<file path="src/rtl/aap_fetch_stage.sv">
// Instruction fetch stage: a rate divider paces single-word fetches from
// instruction memory. One instruction is in flight at a time; it is held
// for the decoder until accepted, and redirect or reset abandons it.
//
// state | meaning
// IDLE  | waiting for a divider tick (live or pending)
// REQ   | read strobe out for one clock at address pc
// WAIT  | memory data returns this clock; capture it and advance pc
// HOLD  | instruction presented to decoder until handshake
module aap_fetch_stage #(
  parameter logic [15:0] RESET_PC = 16'h0000,
  parameter int          DIV_MAX  = 217
) (
  input  logic        CLOCK_50,
  input  logic        reset,
  output logic        imem_rd,
  output logic [15:0] imem_addr,
  input  logic [15:0] imem_rdata,
  output logic [15:0] fetchoutput,
  output logic [15:0] fetch_pc,
  output logic        fetch_valid,
  input  logic        dec_ready,
  input  logic        redirect,
  input  logic [15:0] redirect_pc
);

  localparam logic [9:0] DIV_TC = DIV_MAX[9:0];

  typedef enum logic [1:0] {IDLE, REQ, WAIT, HOLD} state_t;

  state_t      state;
  state_t      state_next;
  logic [9:0]  div_cnt;
  logic        tick;
  logic        tick_pending;
  logic        enter_req;
  logic [15:0] pc;

  assign tick      = (div_cnt == DIV_TC);
  assign imem_addr = pc;
  assign enter_req = (state == IDLE) && (state_next == REQ);

  // Free-running fetch-rate divider, wraps at DIV_TC.
  always_ff @(posedge CLOCK_50) begin
    if (reset)     div_cnt <= '0;
    else if (tick) div_cnt <= '0;
    else           div_cnt <= div_cnt + 10'd1;
  end

  // Remember ticks that arrive while busy; the tick that starts a fetch is consumed.
  always_ff @(posedge CLOCK_50) begin
    if (reset)          tick_pending <= 1'b0;
    else if (enter_req) tick_pending <= 1'b0;
    else if (tick)      tick_pending <= 1'b1;
  end

  // FSM state register.
  always_ff @(posedge CLOCK_50) begin
    if (reset) state <= IDLE;
    else       state <= state_next;
  end

  // Next-state and read strobe; redirect overrides everything, including a handshake.
  always_comb begin
    state_next = state;
    imem_rd    = 1'b0;
    case (state)
      IDLE: if (tick || tick_pending) state_next = REQ;
      REQ: begin
        imem_rd    = 1'b1;
        state_next = WAIT;
      end
      WAIT: state_next = HOLD;
      HOLD: if (fetch_valid && dec_ready) state_next = IDLE;
      default: state_next = IDLE;
    endcase
    if (redirect) state_next = IDLE;
  end

  // PC and decoder-facing registers; read data is dropped if redirect hits in WAIT.
  always_ff @(posedge CLOCK_50) begin
    if (reset) begin
      pc          <= RESET_PC;
      fetch_valid <= 1'b0;
      fetchoutput <= '0;
      fetch_pc    <= '0;
    end else if (redirect) begin
      pc          <= redirect_pc;
      fetch_valid <= 1'b0;
    end else begin
      case (state)
        WAIT: begin
          fetchoutput <= imem_rdata;
          fetch_pc    <= pc;
          fetch_valid <= 1'b1;
          pc          <= pc + 16'd1;
        end
        HOLD: if (fetch_valid && dec_ready) fetch_valid <= 1'b0;
        default: ;
      endcase
    end
  end

endmodule

</file>
<file path="config.mk">
export PLATFORM = asap7
export DESIGN_NAME = aap_fetch_stage
export DESIGN_NICKNAME = d
export VERILOG_FILES = /design/src/rtl/aap_fetch_stage.sv
export SDC_FILE = /design/constraint.sdc
export NUM_CORES = 1
export LEC_CHECK = 0
export ABC_AREA = 1
export BUFFER_PORTS_ARGS = -buffer_cell BUFx2_ASAP7_75t_R
export CAP_MARGIN = 20
export CORE_ASPECT_RATIO = 0.8
export CORE_UTILIZATION = 54
export CORNER = BC
export DETAILED_ROUTE_END_ITERATION = 16
export PLACE_DENSITY = 0.81
export SLEW_MARGIN = 30
export SYNTH_ARGS = -nofsm -noshare
export SYNTH_HDL_FRONTEND = slang
export SYNTH_SLANG_ARGS = --single-unit
</file>
<file path="constraint.sdc">
# times in ps, capacitances in fF
create_clock -name CLOCK_50 -period 250 [get_ports CLOCK_50]
set_clock_uncertainty 15 [all_clocks]
set_input_delay 50 -clock CLOCK_50 [delete_from_list [all_inputs] [get_ports CLOCK_50]]
set_output_delay 50 -clock CLOCK_50 [all_outputs]
set_load 2 [all_outputs]
</file>
== Word level (Yosys, flattened, before mapping) ==
Cells that the tools add are included.

* Bitwise gates (word level): 1
* Equality and inequality tests: 6
* Mux-type cells: 9
* $add $sub $neg: 2
* Reduce and logical (&&, ||, !) cells: 11

{| class="wikitable"
|+ Operators by type and width
! kind !! number
|-
| 2-to-1 mux 16 bit || 2
|-
| adder 16 x 1 -> 16 bit (second input constant) || 1
|-
| adder 10 x 1 -> 10 bit (second input constant) || 1
|-
| equality test 10 x 8 -> 1 bit (second input constant) || 1
|-
| case mux 2 bit (4 select lines) || 1
|-
| 2-to-1 mux 2 bit || 3
|-
| OR reduction 2 bit || 3
|-
| equality test 2 x 1 -> 1 bit (second input constant) || 2
|-
| equality test 2 bit (second input constant) || 2
|-
| AND reduction 2 bit || 2
|-
| nonzero test 2 bit || 2
|-
| logical AND 1 bit || 2
|-
| logical NOT 2 bit || 1
|-
| 2-to-1 mux 1 bit || 2
|-
| inequality test 2 bit (second input constant) || 1
|-
| case mux 1 bit (2 select lines) || 1
|-
| logical OR 1 bit || 1
|-
| NOT 1 bit || 1
|}

* Bits in registers: 62
* Word-level logic and storage cells: 36
* Bits of input ports: 36

== Longest topological paths before layout ==
Gate-level depths: netlist of run 1.

* Depth after elaboration: 8
* Gate-level depth with buffers: 9

== Worst setup path before layout of run 1 ==
OpenSTA, ideal clock, no wires.

* Kind: register -> register
* From: reg pc[5], in the netlist imem_addr[5]
* To: reg pc[10], in the netlist imem_addr[10]
* Data arrival time: 165.1 ps
* Period minus slack after synthesis: 195.1 ps
* Path slack: 54.9 ps
* Path buffers: 0
* Stages on the path, launching flop included: 7
* Library setup time: 15.1 ps
* Cell sequence: DFFHQNx1 NOR3x1 NAND2x2 NOR3x2 NAND2x2 AND3x1 OA21x2

* Longest elaborated chain between the ends: 3

{| class="wikitable"
|+ Ends and longest elaborated chain
! item !! RTL line !! source
|-
| start: declaration || 37 || <nowiki>logic [15:0] pc;</nowiki>
|-
| start signal: assignment || 88 || <nowiki>pc <= redirect_pc;</nowiki>
|-
| start signal: assignment || 96 || <nowiki>pc <= pc + 16'd1;</nowiki>
|-
| adder 16 x 1 -> 16 bit || 96 ||
|-
| 2-to-1 mux 16 bit || 91 || <nowiki>case (state)</nowiki>
|-
| 2-to-1 mux 16 bit || 87 || <nowiki>end else if (redirect) begin</nowiki>
|}

No other way between the ends. The select of a mux whose other input is x is not followed.
A chain may end at the register's enable or synchronous reset.

== Final worst setup path of run 1 ==
* From: reg pc[2], in the netlist imem_addr[2]
* To: reg pc[10], in the netlist imem_addr[10]

Same word-level chain as after synthesis.

==> metrics.csv, run 1 <==
stage,metric,value,unit
status,outcome,completed,
clock_network,clock_path_buffers,2,
clock_network,cts_tree,done,
critical_path,worstReg2RegEnd,imem_addr[10],
drt,vias_per_cell,6.56,
logic_synthesis,synth_most_common_cell,OA21x2,
drt,routed_wl,886,um
drt,dr.pass1.iters,3,
layout,finalNetCount,488,
critical_path,endpoint,imem_addr[10],
floorplanning,fp.dieW,12.1,um
floorplanning,die-area,123,sq um
timing,tns,0,ps
logic_synthesis,yosys.area.top_type,DFFHQNx1,
critical_path,rr_worst_depth,6,
drt,drc,0,
logic_synthesis,synth_top_area_share,40.7,%
clock_network,cts_buffers,9,
grt,grt.overflow.total,0,
clock_network,clock_latency,46,ps
logic_synthesis,synthAdderAreaFrac,0,%
logic_synthesis,yosys.area_share.simple,21.2,%
clock_network,cts.repair.resized,0,
clock_network,htree_levels,3,
floorplanning,fp.dieH,10.1,um
drt,post_drt_wl_per_cell,1.72,um
drt,drt_iter0_drc,53,
placed_design,dp.cells,481,
layout,syn_to_final_growth,22.2,%
grt,grt_max_degree,30,
logic_synthesis,yosysUniqueCellTypes,33,
pwr,ir_drop,4.96,mV
logic_synthesis,synth-seq-cells,62,
timing,finalCritPeriodShare,83.3,%
timing,fmax,4.80,GHz
timing,post-route-min-period,208,ps
floorplanning,initial_core_util,56.2,%
floorplanning,core_area,79.1,sq um
timing,hold_violations,0,
logic_synthesis,synth_comb_area_leader,compound AO/OA/AOI/OAI gates,
critical_path,rrSetupSlack,42,ps
logic_synthesis,synth_area,44.4,sq um
grt,grt_pass1_wl,1390,um
timing,setup_viol,0,
flow_run,cap_violations,0,
logic_synthesis,synth_compound_area_share,26.8,%
floorplanning,num_rows,29,
layout,num_antenna_cells,0,
timing,worst_pin_slew,79.6,ps
timing,rsz0062_at_grt,false,
clock_network,clk_pin_slew,24,ps
layout,fin_cells,515,
placed_design,gp_congestion,0.529,
critical_path,required,273,ps
logic_synthesis,synth-xor-area-share,0.755,%
timing,slew_headroom,75.1,%
logic_synthesis,ys_warn_count,1,
logic_synthesis,async_flop_share,0,%
critical_path,reg2reg_from,imem_addr[2],
critical_path,endpoint_kind,register,
grt,first_global_vias,3022,
logic_synthesis,synth_ff_type,DFFHQNx1,
layout,drive_gt1_share,49.5,%
min_path,min_path_cells,2,
critical_path,criticalPathCategory,reg2reg,
timing,drv_slew,0,
drt,final_antenna_net_count,0,
logic_synthesis,yosys-top-cells-area,"DFFHQNx1, OA21x2, INVx1",
layout,fill_cells,425,
clock_network,postCtsSetupRepairBufs,0,
pwr,p_leak,34.9,nW
grt,grtUsageTotal,8.84,%
pwr,p_per_area,13100,mW/mm^2
clock_network,root_buffer,BUFx2,
logic_synthesis,synth.net_count,384,
critical_path,crit_start,imem_addr[2],
logic_synthesis,syn_avg_cell_area,0.128,sq um
placed_design,dp_hpwl,657,um
logic_synthesis,synthCells,348,
critical_path,start_kind,register,
drt,vias,3377,
floorplanning,num_io_pins,86,
logic_synthesis,yosysSeqAreaShare,40.7,%
min_path,hp-class,in2reg,
clock_network,clock-sinks,62,
critical_path,cp.arrival,232,ps
placed_design,portBuffers,85,
logic_synthesis,yosys-top-cells-count,"OA21x2, DFFHQNx1, INVx1",
critical_path,worstPathMaxFanout,4,
-- worst max-delay path, cell delays in order, from the launching register on --
cell      delay (ps)
DFFHQNx1          55
NOR3x1            28
NAND2x2           23
NOR3x2            21
NAND2x2           18
AND3x1            21
OA21x2            16
-- area by class of cell --
cell class | instances | area [sq um] | area share (%)
inverters | 69 | 3.30 | 6.07
clock inverters | 2 | 0.146 | 0.269
repair buffers | 110 | 8.12 | 15.0
flip-flops and latches | 62 | 18.1 | 33.3
well taps | 58 | 1.69 | 3.12
multi-input cells | 200 | 21.6 | 39.9
clock buffers | 14 | 1.31 | 2.42
-- cell usage in the layout (no fill, tap or decap), drive strengths merged --
cell and count:
AND4 2, OR5 1, XOR2 2, AOI21 13
AOI22 5, NOR2 22, OA21 64, NAND2 29
INV 71, AO22 5, BUF 124, OR4 4
OA211 7, OR2 1, DFFHQN 62, NAND3 6
AND2 3, AO32 4, AND5 1, AND3 15
AO21 8, NOR3 4, OAI21 4
-- metal layers --
layer / global-route usage [%] / routed length, um
M2: 20.4 / 365
M3: 15.8 / 397
M4: 4.30 / 87
M5: 3.02 / 35
M6: 0 / 0
M7: 0 / 0
-- what timing repair did --
item                                   CTS  global route
endpoints found under the hold margin    0            18
setup endpoints to repair                0             0
hold buffers                             0            18
-- kinds of logic after synthesis --
group,after synthesis
AO/OA/AOI/OAI,110
XOR/XNOR,2
AND/OR/NAND/NOR,88
flip-flops,62
buffers and inverters,86
-- through the flow --
step / instance area [sq um] / hold WS, ps / setup WS (ps) / util (%) / power, mW
after floorplan: 44.4 / 27.0 / 54.9 / - / 0.448
after global placement: 51.5 / 28.2 / 33.8 / 65.1 / 0.470
after detailed placement: 51.5 / 28.4 / 29.2 / 65.1 / 0.470
after CTS: 53.0 / 0.646 / 42.3 / 67.0 / 0.708
after global routing: 54.3 / 0.660 / 34.8 / 68.7 / 0.731
final: 54.3 / 3.54 / 41.6 / 68.7 / 0.712
-- worst min path at each step --
stage,startpoint,to
final,reset,imem_addr[14]
after CTS,imem_rdata[13],fetchoutput[13]
after global routing,reset,imem_addr[14]
after detailed placement,tick_pending,tick_pending
after global placement,tick_pending,tick_pending
after floorplan,tick_pending,tick_pending
-- state kept, by name, summed over array words and instances (netlist names) --
register,flops
div_cnt,10
fetch_pc,16
fetch_valid,1
fetchoutput,16
imem_addr,16
state,2
tick_pending,1
-- where the power goes --
group	total, mW	internal [mW]	switching (mW)
combinational	0.0722	0.0348	0.0373
sequential	0.389	0.378	0.0110
clock	0.250	0.112	0.138
Power figures use the tool's default switching activity.
==> run 2, diff against run 1 <==
--- a/config.mk
+++ b/config.mk
@@ -5,14 +5,14 @@
 export SDC_FILE = /design/constraint.sdc
 export NUM_CORES = 1
 export LEC_CHECK = 0
-export ABC_AREA = 1
+export ABC_AREA = 0
 export BUFFER_PORTS_ARGS = -buffer_cell BUFx2_ASAP7_75t_R
 export CAP_MARGIN = 20
 export CORE_ASPECT_RATIO = 0.8
-export CORE_UTILIZATION = 54
+export CORE_UTILIZATION = 49
 export CORNER = BC
 export DETAILED_ROUTE_END_ITERATION = 16
-export PLACE_DENSITY = 0.81
+export PLACE_DENSITY = 0.78
 export SLEW_MARGIN = 30
 export SYNTH_ARGS = -nofsm -noshare
 export SYNTH_HDL_FRONTEND = slang
==> constraint.sdc (replaced) <==
# times in ps, capacitances in fF
create_clock -name CLOCK_50 -period 170 [get_ports CLOCK_50]
set_clock_uncertainty 15 [all_clocks]
set_input_delay 34 -clock CLOCK_50 [delete_from_list [all_inputs] [get_ports CLOCK_50]]
set_output_delay 34 -clock CLOCK_50 [all_outputs]
set_load 2 [all_outputs]
==> run 2 against run 1 <==
The flow now finishes with violations (negative setup slack); critical endpoint is now imem_addr[12]; non-clock buffer count rose by 94; highest routed layer unchanged; final cell count is 20% higher; sequential share of layout area is 6.0 points lower; synthesized cell count is 3.4% higher; count of clock-buffer cells in the layout increased by 1; combinational power rose to 2.5 times the previous value; sequential cell count unchanged; global-route usage rose by 1.4 points.
==> metrics.csv, run 2 <==
stage,metric,value,unit,change
layout,finalNetCount,586,,+20%
grt,grt_max_degree,25,,-17%
logic_synthesis,synth_most_common_cell,DFFHQNx1,,
timing,hold_violations,0,,unchanged
logic_synthesis,yosysSeqAreaShare,40.7,%,about the same
critical_path,criticalPathCategory,reg2reg,,
logic_synthesis,synthCells,360,,+3.4%
logic_synthesis,async_flop_share,0,%,unchanged
drt,vias,4116,,+22%
layout,syn_to_final_growth,49.2,%,
clock_network,clock-sinks,62,,unchanged
clock_network,htree_levels,3,,unchanged
placed_design,placed_area,56.2,sq um,+9.2%
timing,setup_slack,-16.6,ps,-58.3 ps
logic_synthesis,synth_top_area_share,40.7,%,about the same
drt,wl_m4,147,um,+69%
grt,grt.overflow.total,0,,unchanged
critical_path,endpoint_kind,register,,
timing,setup_viol,50,,+50
layout,fill_cells,422,,-0.71%
placed_design,portBuffers,85,,unchanged
layout,drive_gt1_share,59.6,%,+10 points
layout,num_antenna_cells,0,,unchanged
pwr,ir_drop,8.95,mV,+80%
timing,fmax,5.36,GHz,+12%
floorplanning,num_io_pins,86,,unchanged
logic_synthesis,synth-seq-cells,62,,unchanged
timing,rsz0062_at_grt,true,,
drt,vias_per_cell,6.67,,+1.7%
logic_synthesis,yosysUniqueCellTypes,29,,-12%
timing,finalCritPeriodShare,110,%,+26 points
timing,post-route-min-period,187,ps,-21.7 ps
logic_synthesis,ys_warn_count,1,,unchanged
logic_synthesis,yosys-top-cells-area,"DFFHQNx1, OA211x2, INVx1",,
status,outcome,"complete, but fails checks",,
floorplanning,initial_core_util,50.2,%,-6.0 points
timing,tns,-306,ps,-306 ps
drt,final_antenna_net_count,0,,unchanged
timing,drv_slew,0,,unchanged
floorplanning,fp.dieH,10.5,um,+4.0%
critical_path,start_kind,register,,
timing,slew_headroom,88.0,%,+13 points
critical_path,required,194,ps,-80 ps
drt,m2_length,411,um,+13%
grt,grt_pass1_wl,1780,um,+28%
layout,mostFrequentLayoutCell,BUFx3,,
grt,first_global_vias,3836,,+27%
min_path,hp-class,in2reg,,
logic_synthesis,yosys.area.top_type,DFFHQNx1,,
floorplanning,fp.dieW,12.6,um,+4.2%
clock_network,root_buffer,BUFx2,,
logic_synthesis,yosys-top-cells-count,"DFFHQNx1, INVx1, OA211x2",,
clock_network,cts_tree,done,,
floorplanning,core_area,88.6,sq um,+12%
layout,layout_common_cells,"BUFx3, BUFx2, DFFHQNx1",,
clock_network,clk_pin_slew,26,ps,+2 ps
timing,worst_pin_slew,38.6,ps,-41.0 ps
clock_network,cts_buffers,9,,unchanged
drt,routed_wl,1120,um,+27%
logic_synthesis,syn_avg_cell_area,0.123,sq um,-3.2%
placed_design,gp_congestion,0.550,,+3.8%
floorplanning,num_rows,31,,+6.9%
logic_synthesis,synth.net_count,396,,+3.1%
drt,dr.pass1.iters,3,,unchanged
clock_network,clock_latency,47,ps,about the same
logic_synthesis,synth_ff_type,DFFHQNx1,,
layout,fin_area,66.3,sq um,+22%
pwr,p_leak,52.7,nW,+51%
status,failed_checks,negative setup slack,,
flow_run,cap_violations,0,,unchanged
drt,route.m3.wl,526,um,+32%
floorplanning,die-area,133,sq um,+8.4%
grt,grtUsageTotal,10.3,%,+1.4 points
placed_design,dp_hpwl,768,um,+17%
critical_path,worstPathMaxFanout,6,,+2
critical_path,cp.arrival,210,ps,-21 ps
drt,post_drt_wl_per_cell,1.82,um,+5.7%
logic_synthesis,synth_area,44.5,sq um,about the same
pwr,p_per_area,20200,mW/mm^2,+54%
drt,drc,0,,unchanged
clock_network,clock_path_buffers,2,,unchanged
drt,drt_iter0_drc,111,,+110%
-- run 2: changes by cell type after synthesis, moves of 8 or more --
cell / before / now
INVx2: 10 / 0
OR2x2: 1 / 19
BUFx2: 10 / 21
AND3x1: 15 / 23
OR3x1: 0 / 22
AOI21x1: 13 / 5
OA211x2: 7 / 35
AND5x1: 1 / 9
OA21x2: 64 / 9
-- run 2: path summary, 6_finish.rpt --
path	startpoint	to	slack, ps	cells after the start
max	imem_addr[3]	imem_addr[12]	-17	6
min	redirect_pc[3]	imem_addr[3]	5	4
max reg2reg	imem_addr[3]	imem_addr[12]	-17	6
min reg2reg	fetch_pc[10]	fetch_pc[10]	31	2
-- run 2: worst max-delay path: stages, from the launching register on --
cell      delay (ps)
DFFHQNx1          42
BUFx3             19
BUFx6f            13
OR4x1             32
NOR2x2            15
AND5x1            29
OR3x1             12
-- run 2: final cells by class --
cell class | count | area [sq um] | area share (%)
Tap cell | 62 | 1.81 | 2.73
Multi-Input combinational cell | 215 | 22.6 | 34.0
Inverter | 58 | 2.90 | 4.37
Clock buffer | 15 | 2.43 | 3.67
Timing Repair Buffer | 204 | 18.4 | 27.8
Clock inverter | 1 | 0.0729 | 0.110
Sequential cell | 62 | 18.1 | 27.3
-- run 2: per-layer routing --
| layer | part of all wire (%) | up-vias | global-route usage, % |
|---|---|---|---|
| M1 | - | 1616 | - |
| M7 | 0 | - | 0 |
| M5 | 3.2 | 0 | 2.85 |
| M2 | 37 | 2115 | 22.9 |
| M4 | 13 | 58 | 4.21 |
| M6 | 0 | 0 | 0 |
| M3 | 47 | 327 | 20.1 |
-- run 2: what timing repair did --
action / in CTS / in global routing
gates cloned: 0 / 3
hold buffers: 12 / 4
endpoints found under the setup margin: 43 / 63
pin swaps: 17 / 25
hold endpoints to repair: 9 / 4
gates resized for setup: 52 / 25
setup buffers: 34 / 9
-- run 2: where the power goes --
part           leakage, nW  internal [mW]  switching (mW)
sequential            10.3          0.558         0.00723
combinational         40.2          0.104          0.0777
clock                 2.21          0.375           0.221
total                 52.7           1.04           0.306
-- run 2: kinds of logic (layout without fill, tap and decap cells) --
| group | after synthesis | in the layout | share of synthesized area, % |
|---|---|---|---|
| AOI/OAI and AO/OA | 64 | 64 | 16.5 |
| xor gates and xnor gates | 5 | 5 | 1.80 |
| buffers and inverters | 83 | 278 | 9.94 |
| DFF | 62 | 62 | 40.7 |
| and+or+nand+nor | 146 | 146 | 31.1 |
-- run 2: through the flow --
stage	hold slack, ps	setup slack [ps]	util (%)	total power, mW	std cells
2_1_floorplan	23.6	-25.3	-	0.660	360
3_3_place_gp	30.2	-8.01	63.5	0.718	541
3_5_place_dp	31.2	-9.73	63.5	0.719	541
4_1_cts	0.0996	-16.5	72.4	1.33	602
5_1_grt	2.58	-22.9	74.9	1.37	617
6_report	5.13	-16.6	74.9	1.34	617
==> run 3, diff against run 2 <==
--- a/config.mk
+++ b/config.mk
@@ -6,7 +6,7 @@
 export NUM_CORES = 1
 export LEC_CHECK = 0
 export ABC_AREA = 0
-export BUFFER_PORTS_ARGS = -buffer_cell BUFx2_ASAP7_75t_R
+export BUFFER_PORTS_ARGS = -buffer_cell BUFx4_ASAP7_75t_R
 export CAP_MARGIN = 20
 export CORE_ASPECT_RATIO = 0.8
 export CORE_UTILIZATION = 49
==> run 3 against run 2 <==
The run still ends with negative setup slack unresolved; first-iteration DRC count is 51% lower; global-route usage down 0.18 points; core utilization increased by 1.8 points; design area up 2.4%; critical path depth unchanged; fmax is 3.2% lower; critical path type unchanged; largest power group is now registers.
==> metrics.csv, run 3 (synthesized netlist as in run 2, its figures left out) <==
stage,metric,value,unit,change
clock_network,clock-sinks,62,,unchanged
status,outcome,"complete, but fails checks",,
drt,post_drt_wl_per_cell,1.79,um,-1.6%
drt,vias_per_cell,6.56,,-1.7%
layout,mostFrequentLayoutCell,BUFx3,,
placed_design,dp_hpwl,765,um,-0.33%
timing,setup_viol,47,,-6.0%
critical_path,rrSetupSlack,-23,ps,-6 ps
floorplanning,fp.dieH,10.5,um,unchanged
layout,utilization,76.7,%,+1.8 points
critical_path,slowest_stage,DFFHQNx1,,
drt,drt_iter0_drc,54,,-51%
timing,slew_headroom,80.1,%,-7.8 points
layout,drive_gt1_share,59.7,%,+0.070 points
layout,syn_to_final_growth,52.9,%,
clock_network,cts_tree,done,,
min_path,min_to,imem_addr[2],,
critical_path,cp.arrival,216,ps,+6 ps
clock_network,root_buffer,BUFx2,,
grt,grtUsageTotal,10.1,%,-0.18 points
placed_design,gp_congestion,0.561,,+2.2%
pwr,p_leak,54.1,nW,+2.7%
pwr,total_power,1.15,mW,-14%
clock_network,cts_buffers,9,,unchanged
critical_path,required,193,ps,about the same
floorplanning,die-area,133,sq um,unchanged
timing,post-route-min-period,193,ps,+6.20 ps
placed_design,portBuffers,85,,unchanged
timing,drv_slew,0,,unchanged
grt,grt_max_degree,36,,+44%
floorplanning,num_rows,31,,unchanged
critical_path,max_stage_delay,44,ps,+2 ps
layout,fill_cells,393,,-6.9%
critical_path,start_kind,register,,
floorplanning,fp.dieW,12.6,um,unchanged
drt,vias,4020,,-2.3%
layout,layout_common_cells,"BUFx3, BUFx4, DFFHQNx1",,
timing,worst_pin_slew,63.6,ps,+25.1 ps
min_path,hold_start,redirect_pc[2],,
floorplanning,core_area,88.6,sq um,unchanged
placed_design,dp.cells,543,,+0.37%
floorplanning,initial_core_util,50.2,%,unchanged
drt,routed_wl,1100,um,-2.2%
critical_path,reg2reg_from,state[0],,
pwr,ir_drop,7.70,mV,-14%
drt,drc,0,,unchanged
critical_path,crit_chain,INVx2 > BUFx3 > OR3x2 > BUFx6f > NAND2x1 > OA211x2,,
timing,tns,-518,ps,-212 ps
critical_path,criticalPathCategory,reg2reg,,
grt,grt_pass1_wl,1770,um,-0.45%
timing,rsz0062_at_grt,true,,
clock_network,htree_levels,3,,unchanged
layout,fin_cells,613,,-0.65%
layout,num_antenna_cells,0,,unchanged
drt,dr.pass1.iters,4,,+1
grt,first_global_vias,3871,,+0.91%
critical_path,worstPathMaxFanout,26,,+20
pwr,p_per_area,16900,mW/mm^2,-16%
critical_path,worstReg2RegEnd,fetch_pc[8],,
critical_path,endpoint_kind,register,,
flow_run,cap_violations,0,,unchanged
drt,final_antenna_net_count,0,,unchanged
timing,setup_slack,-22.8,ps,-6.20 ps
grt,grt.overflow.total,0,,unchanged
status,failed_checks,negative setup slack,,
floorplanning,num_io_pins,86,,unchanged
clock_network,clk_pin_slew,24,ps,-2 ps
min_path,hp-class,in2reg,,
clock_network,clock_latency,45,ps,-2 ps
critical_path,rr_worst_depth,6,,unchanged
clock_network,clock_path_buffers,2,,unchanged
layout,finalNetCount,582,,-0.68%
timing,hold_violations,0,,unchanged
timing,finalCritPeriodShare,113,%,+3.6 points
timing,fmax,5.19,GHz,-3.2%
min_path,min_path_cells,4,,unchanged
run 3: worst max-delay path by stage:
stage,startpoint,to,slack (ps),cells past startpoint
floorplan,div_cnt[0],div_cnt[9],-25,4
global placement,div_cnt[3],div_cnt[8],-8,5
detailed placement,state[1],imem_addr[7],-11,5
CTS,imem_addr[4],imem_addr[15],-17,5
global route,imem_addr[4],imem_addr[15],-23,5
finish,state[0],fetch_pc[8],-23,6
run 3: area by class of cell:
type | count | area [sq um] | share of cell area (%)
sequential | 62 | 18.1 | 26.7
timing repair buffer | 199 | 20.6 | 30.3
tap | 62 | 1.81 | 2.66
inverter | 58 | 2.90 | 4.27
clock inverter | 2 | 0.146 | 0.215
multi-input combinational | 215 | 22.9 | 33.7
timing repair inverter | 1 | 0.0583 | 0.0858
clock buffer | 14 | 1.39 | 2.04
run 3: critical path, delay by kind of cell, from the launching register on:
kind | cells | cell delay, ps
AND/OR/NAND/NOR | 2 | 47
flip-flops | 1 | 44
buffers and inverters | 3 | 41
AO/OA/AOI/OAI | 1 | 21
run 3: report_power, final:
part           leakage [nW]  internal, mW  switching, mW
logic                  42.7         0.120         0.0784
registers              10.3         0.558        0.00812
clock network          1.12         0.184          0.200
run 3: metal layers:
layer	vias up	wire, um	part of all wire [%]	track usage, %
M1	1607	-	-	-
M2	2090	412	38	23.0
M3	273	511	47	19.5
M4	50	134	12	4.03
M5	0	39	3.6	2.76
M6	0	0	0	0
M7	-	0	0	0
run 3: repair_timing:
item                       4_1_cts  5_1_grt
pin swaps                       13       13
setup buffers                   35       15
setup endpoints to repair       54       71
hold buffers                     5        0
gates cloned                     2        0
gates resized for setup         65       16
hold endpoints to repair         4        0
run 3: metrics by stage:
step,area [sq um],hold slack [ps],setup WS [ps]
3_3_place_gp,59.2,30.1,-7.89
5_1_grt,68.0,1.64,-23.2
6_report,68.0,3.55,-22.8
3_5_place_dp,59.2,30.1,-11.1
2_1_floorplan,44.9,23.6,-25.3
4_1_cts,66.4,3.63,-17.4
